### src/rtl/ha_collect_pkg.sv
// Shared definitions for the RSFQ half-adder result collector.
//   DEF_WORD_W / DEF_FIFO_DEPTH : default word width and FIFO depth
//   state_e                     : collector FSM states
//   WARMUP_CYC                  : cycles of strobe masking after reset
//   ERR_W                       : protocol error counter width
package ha_collect_pkg;
  localparam int DEF_WORD_W     = 8;
  localparam int DEF_FIFO_DEPTH = 4;
  localparam int WARMUP_CYC     = 3;
  localparam int ERR_W          = 8;

  typedef enum logic [1:0] {WARMUP, IDLE, COLLECT} state_e;
endpackage

### src/rtl/ha_toggle_sync.sv
// Toggle-line receiver: 2-flop synchronizer, previous-value flop and a
// registered XOR giving a 1-cycle strobe per line transition.
//   clk   : host clock
//   rst   : synchronous active-high reset (clears the strobe)
//   line  : toggle-encoded pulse line (asynchronous)
//   pulse : 1-cycle strobe, high in the cycle after the 3rd edge that sees
//           the new level
module ha_toggle_sync (
  input  logic clk,
  input  logic rst,
  input  logic line,
  output logic pulse
);
  logic meta, sync, prev;

  // The level pipeline keeps tracking the line during reset, so the level
  // present at reset becomes the baseline rather than a phantom toggle.
  always_ff @(posedge clk) begin
    meta <= line;
    sync <= meta;
    prev <= sync;
    if (rst) pulse <= 1'b0;
    else     pulse <= sync ^ prev;
  end
endmodule

### src/rtl/ha_result_collector.sv
// Collector for the RSFQ half-adder: turns toggle-encoded sum/carry/SFQ-clock
// lines into packed WORD_W-bit words buffered in a valid/ready FIFO.
//   clk, rst           : host clock, synchronous active-high reset
//   sfq_clk_in         : SFQ clock line (toggle-encoded)
//   s_in, cout_in      : sum / carry lines (toggle-encoded)
//   word_s, word_c     : FIFO head words, bit 0 = first window
//   word_valid         : FIFO non-empty
//   word_ready         : consumer accepts head
//   overflow           : sticky, a completed word was dropped
//   err_cnt            : saturating protocol error count (HA_COLLECT_CHECK_EN)
// Optional feature macro: HA_COLLECT_CHECK_EN
module ha_result_collector
  import ha_collect_pkg::*;
#(
  parameter int WORD_W     = DEF_WORD_W,
  parameter int FIFO_DEPTH = DEF_FIFO_DEPTH
) (
  input  logic              clk,
  input  logic              rst,
  input  logic              sfq_clk_in,
  input  logic              s_in,
  input  logic              cout_in,
  output logic [WORD_W-1:0] word_s,
  output logic [WORD_W-1:0] word_c,
  output logic              word_valid,
  input  logic              word_ready,
  output logic              overflow
`ifdef HA_COLLECT_CHECK_EN
  ,output logic [ERR_W-1:0] err_cnt
`endif
);
  localparam int IDX_W = $clog2(WORD_W);
  localparam int PTR_W = $clog2(FIFO_DEPTH);

  // ---------------- line receivers: [0]=sfq, [1]=s, [2]=cout
  logic [2:0] lines, strobes;
  assign lines = {cout_in, s_in, sfq_clk_in};

  for (genvar g = 0; g < 3; g++) begin : g_sync
    ha_toggle_sync u_sync (
      .clk   (clk),
      .rst   (rst),
      .line  (lines[g]),
      .pulse (strobes[g])
    );
  end

  logic sfq_p, s_p, c_p;
  assign sfq_p = strobes[0];
  assign s_p   = strobes[1];
  assign c_p   = strobes[2];

  // ---------------- FSM
  state_e     state, state_nxt;
  logic [1:0] warm_cnt;
  logic       open_win, close_win, in_collect;

  always_ff @(posedge clk) begin
    if (rst) begin
      state    <= WARMUP;
      warm_cnt <= '0;
    end else begin
      state    <= state_nxt;
      warm_cnt <= (state == WARMUP) ? warm_cnt + 2'd1 : '0;
    end
  end

  always_comb begin
    state_nxt = state;
    case (state)
      WARMUP:  if (warm_cnt == 2'(WARMUP_CYC - 1)) state_nxt = IDLE;
      IDLE:    if (sfq_p) state_nxt = COLLECT;
      COLLECT: state_nxt = COLLECT;
      default: state_nxt = WARMUP;
    endcase
  end

  always_comb begin
    open_win   = (state == IDLE) && sfq_p;
    close_win  = (state == COLLECT) && sfq_p;
    in_collect = (state == COLLECT);
  end

  // ---------------- window flags and word assembly
  logic [IDX_W-1:0]  idx;
  logic              s_seen, c_seen, s_hit, c_hit;
  logic [WORD_W-1:0] s_word, c_word, s_full, c_full;
  logic              push_vld;
  logic [WORD_W-1:0] push_s, push_c;

  // A data strobe coincident with the SFQ strobe belongs to the closing window.
  assign s_hit = s_seen | s_p;
  assign c_hit = c_seen | c_p;

  always_comb begin
    s_full      = s_word;
    c_full      = c_word;
    s_full[idx] = s_hit;
    c_full[idx] = c_hit;
  end

  always_ff @(posedge clk) begin
    if (rst) begin
      idx      <= '0;
      s_seen   <= 1'b0;
      c_seen   <= 1'b0;
      s_word   <= '0;
      c_word   <= '0;
      push_vld <= 1'b0;
      push_s   <= '0;
      push_c   <= '0;
    end else begin
      push_vld <= 1'b0;
      if (open_win) begin
        idx    <= '0;
        s_seen <= 1'b0;
        c_seen <= 1'b0;
      end else if (close_win) begin
        s_word[idx] <= s_hit;
        c_word[idx] <= c_hit;
        s_seen      <= 1'b0;
        c_seen      <= 1'b0;
        if (idx == IDX_W'(WORD_W - 1)) begin
          // Completed word is staged one cycle before entering the FIFO.
          idx      <= '0;
          push_vld <= 1'b1;
          push_s   <= s_full;
          push_c   <= c_full;
        end else begin
          idx <= idx + IDX_W'(1);
        end
      end else if (in_collect) begin
        s_seen <= s_hit;
        c_seen <= c_hit;
      end
    end
  end

`ifdef HA_COLLECT_CHECK_EN
  // ---------------- protocol checks
  logic s_dup, c_dup, err_now;

  // Repeat strobe in a window, including one landing with the closing strobe.
  assign err_now = close_win &&
                   ((s_hit & c_hit) | s_dup | c_dup | (s_seen & s_p) | (c_seen & c_p));

  always_ff @(posedge clk) begin
    if (rst) begin
      s_dup   <= 1'b0;
      c_dup   <= 1'b0;
      err_cnt <= '0;
    end else begin
      if (open_win || close_win) begin
        s_dup <= 1'b0;
        c_dup <= 1'b0;
      end else if (in_collect) begin
        s_dup <= s_dup | (s_seen & s_p);
        c_dup <= c_dup | (c_seen & c_p);
      end
      if (err_now && err_cnt != '1) err_cnt <= err_cnt + ERR_W'(1);
    end
  end
`endif

  // ---------------- word FIFO
  logic [WORD_W-1:0] mem_s [FIFO_DEPTH];
  logic [WORD_W-1:0] mem_c [FIFO_DEPTH];
  logic [PTR_W-1:0]  wr_ptr, rd_ptr;
  logic [PTR_W:0]    count;
  logic              full, pop, push_ok;

  assign full       = (count == (PTR_W + 1)'(FIFO_DEPTH));
  assign word_valid = (count != '0);
  assign pop        = word_valid && word_ready;
  // A pop in the same cycle frees the slot a full-FIFO push needs.
  assign push_ok    = push_vld && (!full || pop);

  always_ff @(posedge clk) begin
    if (push_ok) begin
      mem_s[wr_ptr] <= push_s;
      mem_c[wr_ptr] <= push_c;
    end
  end

  always_ff @(posedge clk) begin
    if (rst) begin
      wr_ptr   <= '0;
      rd_ptr   <= '0;
      count    <= '0;
      overflow <= 1'b0;
    end else begin
      if (push_ok) wr_ptr <= wr_ptr + PTR_W'(1);
      if (pop)     rd_ptr <= rd_ptr + PTR_W'(1);
      case ({push_ok, pop})
        2'b10:   count <= count + (PTR_W + 1)'(1);
        2'b01:   count <= count - (PTR_W + 1)'(1);
        default: count <= count;
      endcase
      if (push_vld && !push_ok) overflow <= 1'b1;
    end
  end

  assign word_s = word_valid ? mem_s[rd_ptr] : '0;
  assign word_c = word_valid ? mem_c[rd_ptr] : '0;
endmodule

### config.mk
export PLATFORM = ihp-sg13g2
export DESIGN_NAME = ha_result_collector
export DESIGN_NICKNAME = d
export VERILOG_FILES = /design/src/rtl/ha_collect_pkg.sv /design/src/rtl/ha_toggle_sync.sv /design/src/rtl/ha_result_collector.sv
export SDC_FILE = /design/constraint.sdc
export NUM_CORES = 1
export LEC_CHECK = 0
export ABC_AREA = 1
export BUFFER_PORTS_ARGS = -buffer_cell sg13g2_buf_2
export CAP_MARGIN = 20
export CORE_ASPECT_RATIO = 0.8
export CORE_MARGIN = 24
export CORE_UTILIZATION = 42
export DETAILED_ROUTE_END_ITERATION = 10
export PLACE_DENSITY = 0.67
export SYNTH_ARGS = -nofsm -noshare
export SYNTH_HDL_FRONTEND = slang
export SYNTH_HIERARCHICAL = 1
export SYNTH_SLANG_ARGS = --single-unit
### constraint.sdc
create_clock -name clk -period 1 [get_ports clk]
set_input_delay 0.05 -clock clk [delete_from_list [all_inputs] [get_ports clk]]
set_output_delay 0.05 -clock clk [all_outputs]
set_load 0.05 [all_outputs]
==> impl_metrics.env, run 1 <==
export IMPL_drc_errors=0
export IMPL_grtUsageTotal=0.0635
export IMPL_synthTopCellsByArea="dfrbpq_1 59%, o21ai_1 9.2%, a21oi_1 6.2%"
export IMPL_ys_types=26
export IMPL_route_metal4_wl_um=482
export IMPL_ir_drop_v=0.0134
export IMPL_layout_commonest_cell="tiehi"
export IMPL_pwr_density_cell_mw_per_mm2=1050
export IMPL_start_util=0.437
export IMPL_placed_cell_area_mm2=0.0121
export IMPL_drt_iter0_markers=201
export IMPL_antenna_found_initial=0
export IMPL_coreArea_mm2=0.0240
export IMPL_worstReg2RegStart="count[2]"
export IMPL_violations="max-fanout violations, negative setup slack"
export IMPL_dieHeight_um=189
export IMPL_nNetsFinal=929
export IMPL_switching_share=0.202
export IMPL_first_pass_iters=4
export IMPL_clock_latency_ps=370
export IMPL_skew_ps=5.13
export IMPL_cts_buffers=49
export IMPL_min_period_over_period=1.23
export IMPL_finalMaxSlewViolations=0
export IMPL_ys_ff_latch=126
export IMPL_grt_start_max_net_pins=17
export IMPL_num_antenna_cells=0
export IMPL_place_congestion=0.475
export IMPL_wl_per_cell_um=23.0
export IMPL_fin_ws_ps=-230
export IMPL_nWellTaps=0
export IMPL_ys_flop_type="dfrbpq_1"
export IMPL_critPathCaptureType="output port"
export IMPL_hp_start="word_ready"
export IMPL_grt_pass1_vias=5004
export IMPL_portBuffers=23
export IMPL_slew_headroom=0.920
export IMPL_crit_fanout=8
export IMPL_slowest_stage="dfrbpq_2"
export IMPL_pwr_share_seq=0.436
export IMPL_period_needed_ps=1230
export IMPL_min_path_type="input pin to flop"
export IMPL_vias=4982
export IMPL_final_layout_size_suffix_gt1_frac=0.272
export IMPL_core_rowCount=36
export IMPL_highest_layer="Metal5"
export IMPL_clockBufferDepth=3
export IMPL_final_area_mm2=0.0156
export IMPL_cts_tree="done"
export IMPL_yosys_area_top_type="dfrbpq_1"
export IMPL_die_area_mm2=0.0426
export IMPL_finalHoldViolations=0
export IMPL_ff2ff_setup_slack_ps=-130
export IMPL_netlist_area_mm2=0.0105
export IMPL_metal3_length_um=8590
export IMPL_grt_overflow_total=0
export IMPL_setup_viol=80
export IMPL_cts_sink_count=126
export IMPL_viasPerCell=5.40
export IMPL_worstMarginPinSlew_ps=200
export IMPL_cp_start_kind="flop"
export IMPL_clkSlewWorstSetupHoldPaths_ps=20
export IMPL_arrival_ps=1180
export IMPL_power_report_internal_total_mw=13.0
export IMPL_status="complete, but fails checks"
export IMPL_wl_metal2_um=12200
export IMPL_chipWidth_um=225
export IMPL_power_frac_clock=0.406
export IMPL_io_pins=24
export IMPL_drv_fanout=1
export IMPL_syn_inst=640
export IMPL_dpl_cell_count=829
export IMPL_place_worst_setup_slack_ps=-142
export IMPL_power_switching_mw=3.29
export IMPL_combinationalPowerShare=0.158
export IMPL_timing_critical_path_cells="inv_4 > buf_16 > buf_16 > a21oi_2 > o21ai_1 > a21oi_2 > buf_8"
export IMPL_p_total_mw=16.3
export IMPL_ant_nets=0
export IMPL_worstPathRequired_ps=950
export IMPL_final_cells=923
export IMPL_mostFrequentLayoutCells="126 x tiehi, 118 x dfrbpq_1, 107 x o21ai_1"
export IMPL_fmax_ghz=0.813
export IMPL_drv_cap=0
export IMPL_syn_avg_cell_area_um2=16.4
export IMPL_area_growth_pct=48.3
export IMPL_place_detailed_hpwl_um=14000
export IMPL_p_leak_nw=677
export IMPL_htreeDepth=5
export IMPL_critPathMaxStageDelay_ps=230
export IMPL_grt_first_pass_wirelength_um=32100
export IMPL_yosysSeqAreaShare=0.588
export IMPL_cts_root_buf="buf_8"
export IMPL_grt_setup_unrepaired="true"
export IMPL_path_class="flop to output port"
export IMPL_routed_wl_um=21200
export IMPL_synth_top_area_frac=0.588
export IMPL_synth_warning_count=6
## cell type report
type | count | area [um2]
clock buffers | 49 | 1500
inverters | 59 | 363
fillers | 1104 | 8480
repair buffers | 146 | 2630
multi-input cells | 415 | 3940
flip-flops and latches | 126 | 6190
clock inverters | 2 | 10.9
tie cells | 126 | 914
## what timing repair did
item	in CTS	in global routing
hold buffers	4	0
pin swaps	18	27
endpoints found under the hold margin	8	0
setup buffers	10	30
endpoints found under the setup margin	64	109
resized for setup	87	128
## flip-flops by register name (all words and copies together) (netlist names), named ones only
name and count:
rd_ptr 2, push_vld 1, g_sync.u_sync/prev 3, overflow 1, push_c 8, s_word 7, c_seen 1, wr_ptr 2
state 2, g_sync.u_sync/pulse 3, mem_c 32, mem_s 32, count 3, idx 3, c_word 7, g_sync.u_sync/meta 3
g_sync.u_sync/sync 3, warm_cnt 2, s_seen 1, push_s 8
## cell usage after synthesis, types with 2 or more instances
master,instances
buf_4,6
nand2_2,11
nor2_1,42
inv_2,5
buf_2,9
tiehi,4
nor2_2,7
nor4_1,3
buf_1,19
nand3_1,28
nor3_1,11
a21oi_1,72
xnor2_1,3
dfrbpq_1,126
inv_1,53
nand2_1,90
buf_8,2
nor2b_1,3
nand2b_1,33
o21ai_1,107
## final timing paths
kind                            to  depth (start not counted)
max reg2reg            mem_s[0][7]                          9
max                      word_s[5]                          7
min                      rd_ptr[0]                          4
min reg2reg  g_sync[0].u_sync/sync                          0
## per-layer routing
layer | GRT usage | vias to the layer above
Metal1 | - | 2651
Metal2 | 0.161 | 2231
Metal3 | 0.0998 | 98
Metal4 | 0 | 2
Metal5 | 0 | -
## power groups by stage
| stage | Sequential [mW] | Clock, mW | Combinational (mW) |
|---|---|---|---|
| CTS | 7.10 | 6.67 | 2.21 |
| detailed placement | 7.14 | 0 | 1.66 |
| finish | 7.12 | 6.62 | 2.57 |
| floorplan | 7.12 | 0 | 1.08 |
| global route | 7.13 | 6.95 | 2.73 |
| global placement | 7.14 | 0 | 1.62 |
## per-stage QoR
| step | utilization | hold slack, ps | TNS [ps] |
|---|---|---|---|
| after floorplan | - | 82.2 | 0 |
| after global placement | 0.502 | 141 | -82.3 |
| after detailed placement | 0.502 | 141 | -1010 |
| after CTS | 0.594 | 10.7 | -3610 |
| after global routing | 0.647 | 45.3 | -14970 |
| final | 0.647 | 40.6 | -7850 |
## critical path: cells and delay by family, from the launching register on
kind	cells	cell delay, ps
flip-flops	1	230
AO/OA/AOI/OAI	3	270
buffers and inverters	4	320
## kinds of logic after synthesis
| family | after synthesis | share of synthesized area |
|---|---|---|
| AND/OR/NAND/NOR | 231 | 0.181 |
| AO/OA/AOI/OAI | 180 | 0.156 |
| flip-flops | 126 | 0.588 |
| buffers and inverters | 95 | 0.0657 |
| other | 4 | 0.00277 |
| XOR/XNOR | 3 | 0.00415 |
| multiplexers | 1 | 0.00173 |
No activity file was read; power rests on OpenSTA's default activity.
==> inputs of run 2 (changes only) <==
--- a/config.mk
+++ b/config.mk
@@ -8,11 +8,14 @@
 export ABC_AREA = 1
 export BUFFER_PORTS_ARGS = -buffer_cell sg13g2_buf_2
 export CAP_MARGIN = 20
+export CELL_PAD_IN_SITES_DETAIL_PLACEMENT = 0
+export CELL_PAD_IN_SITES_GLOBAL_PLACEMENT = 1
 export CORE_ASPECT_RATIO = 0.8
 export CORE_MARGIN = 24
 export CORE_UTILIZATION = 42
 export DETAILED_ROUTE_END_ITERATION = 10
-export PLACE_DENSITY = 0.67
+export PLACE_DENSITY = 0.79
+export SETUP_SLACK_MARGIN = 0.3
 export SYNTH_ARGS = -nofsm -noshare
 export SYNTH_HDL_FRONTEND = slang
 export SYNTH_HIERARCHICAL = 1
==> run 2 against run 1 <==
The run still ends with max-fanout violations, negative setup slack unresolved. Sequential power about the same. Worst setup slack improved by 20 ps. Clock-buffer cell count increased by 3. First-iteration DRC count increased by 10%. Global-route usage increased by 0.46 points. Core utilization increased by 3.7 points. Final area increased by 5.8%. Sequential cell count unchanged. Fmax increased by 1.6%. Sequential share of layout area decreased by 2.2 points. Total power increased by 2.7%. Critical endpoint is now word_c[3]. Highest routed layer is now Metal4.
==> impl_metrics.env, run 2 (synthesis results as in run 1) <==
export IMPL_htreeDepth=5
export IMPL_ir_drop_v=0.0165
export IMPL_grt_pass1_vias=5213
export IMPL_place_congestion=0.475
export IMPL_final_setup_tns_ps=-5780
export IMPL_cts_root_buf="buf_8"
export IMPL_power_switching_mw=3.44
export IMPL_drv_fanout=1
export IMPL_coreArea_mm2=0.0240
export IMPL_arrival_ps=1160
export IMPL_drt_iter0_markers=221
export IMPL_io_pins=24
export IMPL_combinationalPowerShare=0.175
export IMPL_cts_buffers=49
export IMPL_viasPerCell=5.52
export IMPL_min_path_type="input pin to flop"
export IMPL_antenna_found_initial=0
export IMPL_wl_metal2_um=12600
export IMPL_num_antenna_cells=0
export IMPL_pwr_density_cell_mw_per_mm2=1020
export IMPL_die_area_mm2=0.0426
export IMPL_vias=5298
export IMPL_mostFrequentLayoutCells="126 x tiehi, 116 x dfrbpq_1, 107 x o21ai_1"
export IMPL_cts_tree="done"
export IMPL_grt_setup_unrepaired="true"
export IMPL_clock_latency_ps=380
export IMPL_critPathTopFamily="buffers and inverters"
export IMPL_skew_ps=31.8
export IMPL_period_needed_ps=1210
export IMPL_grt_start_max_net_pins=17
export IMPL_slew_headroom=0.901
export IMPL_area_growth_pct=56.8
export IMPL_min_period_over_period=1.21
export IMPL_worstPathRequired_ps=950
export IMPL_worstMarginPinSlew_ps=248
export IMPL_nFillCells=1035
export IMPL_start_util=0.437
export IMPL_switching_share=0.205
export IMPL_fin_ws_ps=-211
export IMPL_first_pass_iters=4
export IMPL_finalHoldViolations=0
export IMPL_place_worst_setup_slack_ps=-32.1
export IMPL_drv_cap=0
export IMPL_status="complete, but fails checks"
export IMPL_nWellTaps=0
export IMPL_critPathMostFrequentCell="buf_8"
export IMPL_power_frac_clock=0.400
export IMPL_path_buf_inv=3
export IMPL_cp_start_kind="flop"
export IMPL_slowest_stage="dfrbpq_2"
export IMPL_critPathCaptureType="output port"
export IMPL_timing_critical_path_cells="buf_8 > buf_1 > nand2b_1 > nand3_1 > a21oi_2 > buf_8"
export IMPL_crit_fanout=3
export IMPL_final_layout_size_suffix_gt1_frac=0.364
export IMPL_fmax_ghz=0.826
export IMPL_route_metal4_wl_um=880
export IMPL_routed_wl_um=22600
export IMPL_timing_hold_ws_ps=28.5
export IMPL_core_rowCount=36
export IMPL_portBuffers=23
export IMPL_place_detailed_hpwl_um=13900
export IMPL_ant_nets=0
export IMPL_grt_first_pass_wirelength_um=33900
export IMPL_cts_sink_count=126
export IMPL_drc_errors=0
export IMPL_ff_latch_area_mm2=0.00619
export IMPL_critPathMaxStageDelay_ps=220
export IMPL_nNetsFinal=962
export IMPL_violations="max-fanout violations, negative setup slack"
export IMPL_finalMaxSlewViolations=0
export IMPL_setup_viol=84
export IMPL_metal3_length_um=9130
export IMPL_dieHeight_um=189
export IMPL_path_class="flop to output port"
export IMPL_clockBufferDepth=3
export IMPL_grt_overflow_total=0
export IMPL_power_report_internal_total_mw=13.3
export IMPL_wl_per_cell_um=23.5
export IMPL_multiInputGateArea_mm2=0.00425
export IMPL_clkSlewWorstSetupHoldPaths_ps=20
export IMPL_layout_commonest_cell="tiehi"
export IMPL_p_leak_nw=643
export IMPL_grtUsageTotal=0.0682
export IMPL_pwr_share_seq=0.426
export IMPL_chipWidth_um=225
export IMPL_reg_top3="mem_c: 32 flops, mem_s: 32 flops"
run 2: layout make-up:
class,count,area share
Clock buffer,52,0.0927
Tie cell,126,0.0556
Inverter,59,0.0247
Clock inverter,2,0.000661
Multi-Input combinational cell,415,0.258
Timing Repair Buffer,179,0.192
Sequential cell,126,0.376
run 2: power by group through the flow:
| stage | Sequential [mW] | Combinational (mW) | Clock (mW) |
|---|---|---|---|
| after floorplan | 7.14 | 1.43 | 0 |
| after global placement | 7.16 | 1.69 | 0 |
| after detailed placement | 7.16 | 1.73 | 0 |
| after CTS | 7.11 | 2.30 | 6.72 |
| after global routing | 7.14 | 3.10 | 7.06 |
| final | 7.13 | 2.92 | 6.70 |
run 2: what timing repair did:
| action | 4_1_cts | 5_1_grt |
|---|---|---|
| endpoints found under the setup margin | 128 | 130 |
| pin swaps | 56 | 62 |
| endpoints found under the hold margin | 12 | 0 |
| hold buffers | 4 | 0 |
| cloned | 0 | 0 |
| setup buffers | 38 | 37 |
| gates resized for setup | 193 | 71 |
run 2: final timing paths:
path                         startpoint                     to  slack, ps  cells after the start
setup reg to reg               count[2]            mem_c[2][7]       -100                      9
hold / removal                      rst               state[1]         30                      3
setup / recovery                   flop              word_c[3]       -210                      6
hold reg to reg   g_sync[1].u_sync/meta  g_sync[1].u_sync/sync        190                      0
run 2: metal layers:
layer   share of wire  GRT usage
Metal2           0.56      0.177
Metal3           0.40      0.104
Metal4          0.039          0
Metal5              0          0
run 2: worst reg2reg max path, stage by stage (launching register included):
cell and delay (ps):
dfrbpq_2 200, buf_8 80, inv_8 20, nor2_2 30, a21oi_2 100, nand3_1 140, buf_8 150, buf_8 90
buf_16 70, o21ai_1 90
run 2: stage by stage:
stage	instance area (um2)	total power, mW	utilization	std cells
4_1_cts	15600	16.1	0.650	922
3_5_place_dp	12300	8.89	0.513	826
3_3_place_gp	12300	8.85	0.513	826
6_report	16500	16.8	0.685	959
2_1_floorplan	12000	8.57	-	762
5_1_grt	16500	17.3	0.685	959
==> inputs of run 3 (changes only) <==
--- a/config.mk
+++ b/config.mk
@@ -14,7 +14,7 @@
 export CORE_MARGIN = 24
 export CORE_UTILIZATION = 42
 export DETAILED_ROUTE_END_ITERATION = 10
-export PLACE_DENSITY = 0.79
+export PLACE_DENSITY = 0.85
 export SETUP_SLACK_MARGIN = 0.3
 export SYNTH_ARGS = -nofsm -noshare
 export SYNTH_HDL_FRONTEND = slang
==> run 3 against run 2 <==
The run still ends with max-fanout violations, negative setup slack unresolved. Core utilization fell by 0.29 points. Clock power barely moved. Non-clock buffer count fell by 12. Cell count fell by 1.3%. Largest power group unchanged. Die area did not move. Sequential cell count did not move.
==> impl_metrics.env, run 3 (synthesis results as in run 1) <==
export IMPL_grt_overflow_total=0
export IMPL_fmax_ghz=0.806
export IMPL_coreArea_mm2=0.0240
export IMPL_grtUsageTotal=0.0674
export IMPL_drc_errors=0
export IMPL_switching_share=0.202
export IMPL_start_util=0.437
export IMPL_routed_wl_um=22300
export IMPL_p_leak_nw=652
export IMPL_gr_usage_metal3=0.104
export IMPL_drv_cap=0
export IMPL_min_path_type="input pin to flop"
export IMPL_cts_sink_count=126
export IMPL_combinationalPowerShare=0.175
export IMPL_cts_buffers=49
export IMPL_cp_start_kind="flop"
export IMPL_path_class="flop to output port"
export IMPL_portBuffers=23
export IMPL_crit_fanout=6
export IMPL_finalMaxSlewViolations=0
export IMPL_grt_start_max_net_pins=17
export IMPL_violations="max-fanout violations, negative setup slack"
export IMPL_min_period_over_period=1.24
export IMPL_setup_viol=85
export IMPL_p_total_mw=16.7
export IMPL_pwr_share_seq=0.426
export IMPL_finalHoldViolations=0
export IMPL_place_detailed_hpwl_um=14300
export IMPL_nFillCells=1010
export IMPL_drt_iter0_markers=292
export IMPL_skew_ps=5.83
export IMPL_worstPathRequired_ps=950
export IMPL_chipWidth_um=225
export IMPL_core_rowCount=36
export IMPL_nWellTaps=0
export IMPL_period_needed_ps=1240
export IMPL_timing_hold_ws_ps=11.6
export IMPL_fin_ws_ps=-240
export IMPL_clockBufferDepth=3
export IMPL_htreeDepth=5
export IMPL_dieHeight_um=189
export IMPL_grt_metal4_usage=0.000411
export IMPL_pwr_density_cell_mw_per_mm2=1020
export IMPL_slew_headroom=0.917
export IMPL_worstMarginPinSlew_ps=207
export IMPL_grt_first_pass_wirelength_um=33600
export IMPL_cts_tree="done"
export IMPL_antenna_found_initial=0
export IMPL_mostFrequentLayoutCells="126 x tiehi, 116 x dfrbpq_1, 107 x o21ai_1"
export IMPL_power_report_internal_total_mw=13.4
export IMPL_first_pass_iters=4
export IMPL_cts_root_buf="buf_8"
export IMPL_die_area_mm2=0.0426
export IMPL_arrival_ps=1190
export IMPL_power_frac_clock=0.399
export IMPL_status="complete, but fails checks"
export IMPL_grt_pass1_vias=5149
export IMPL_clock_latency_ps=370
export IMPL_layout_commonest_cell="tiehi"
export IMPL_use_metal2=0.173
export IMPL_io_pins=24
export IMPL_ir_drop_v=0.0195
export IMPL_grt_setup_unrepaired="true"
export IMPL_nNetsFinal=950
export IMPL_viasPerCell=5.49
export IMPL_critPathCaptureType="output port"
export IMPL_cts_hold_buffers=4
export IMPL_drv_fanout=1
export IMPL_area_growth_pct=56.2
export IMPL_vias=5196
export IMPL_wl_per_cell_um=23.6
export IMPL_place_congestion=0.476
export IMPL_final_layout_size_suffix_gt1_frac=0.357
export IMPL_num_antenna_cells=0
export IMPL_reg_top3="mem_c: 32 flops, mem_s: 32 flops"
export IMPL_ant_nets=0
export IMPL_power_switching_mw=3.39
export IMPL_clkSlewWorstSetupHoldPaths_ps=20
export IMPL_grt_busiest_layer="Metal2"
[run 3: path summary, 6_finish.rpt]
path                           endpoint  slack (ps)                  start  cells past startpoint
hold / removal                 overflow          10             word_ready                      5
hold reg to reg   g_sync[2].u_sync/sync         190  g_sync[2].u_sync/meta                      0
setup / recovery              word_c[0]        -240                   flop                      7
setup reg to reg            mem_s[1][0]        -180               count[2]                      9
[run 3: final cells by class]
type / instances / area, um2 / area share
tie: 126 / 914 / 0.0558
sequential: 126 / 6190 / 0.378
clock buffer: 52 / 1530 / 0.0931
timing repair buffer: 167 / 3180 / 0.194
inverter: 59 / 392 / 0.0239
multi-input combinational: 415 / 4180 / 0.255
clock inverter: 2 / 10.9 / 0.000664
[run 3: per-stage QoR]
stage	instance area [um2]	util	setup slack (ps)	cells	setup TNS, ps
2_1_floorplan	12000	-	38.2	762	0
3_3_place_gp	12300	0.511	11.8	829	0
3_5_place_dp	12300	0.511	-30.8	829	-74.5
4_1_cts	15800	0.656	-235	933	-7270
5_1_grt	16400	0.682	-324	947	-17280
6_report	16400	0.682	-240	947	-12020
[run 3: layer usage]
metal,vias up,routed length [um]
Metal1,2702,-
Metal2,2346,12600
Metal3,148,8990
Metal4,0,800
Metal5,-,0
[run 3: what timing repair did]
item | CTS | global route
hold endpoints to repair | 10 | 1
pin swaps | 50 | 42
gates resized for setup | 200 | 62
setup buffers | 46 | 14
setup endpoints to repair | 127 | 130
[run 3: critical path, stage by stage (launching register included)]
cell      delay (ps)
dfrbpq_2         230
inv_8             60
buf_4             90
buf_2             80
nand2b_1          40
nand3_1          100
a21oi_2          110
buf_8            100
[run 3: power by group through the flow]
stage	Clock (mW)	Combinational, mW	Sequential, mW
after detailed placement	0	1.78	7.16
after global placement	0	1.74	7.15
final	6.68	2.94	7.13
after floorplan	0	1.43	7.14
after CTS	6.73	2.65	7.12
after global routing	7.02	3.13	7.13
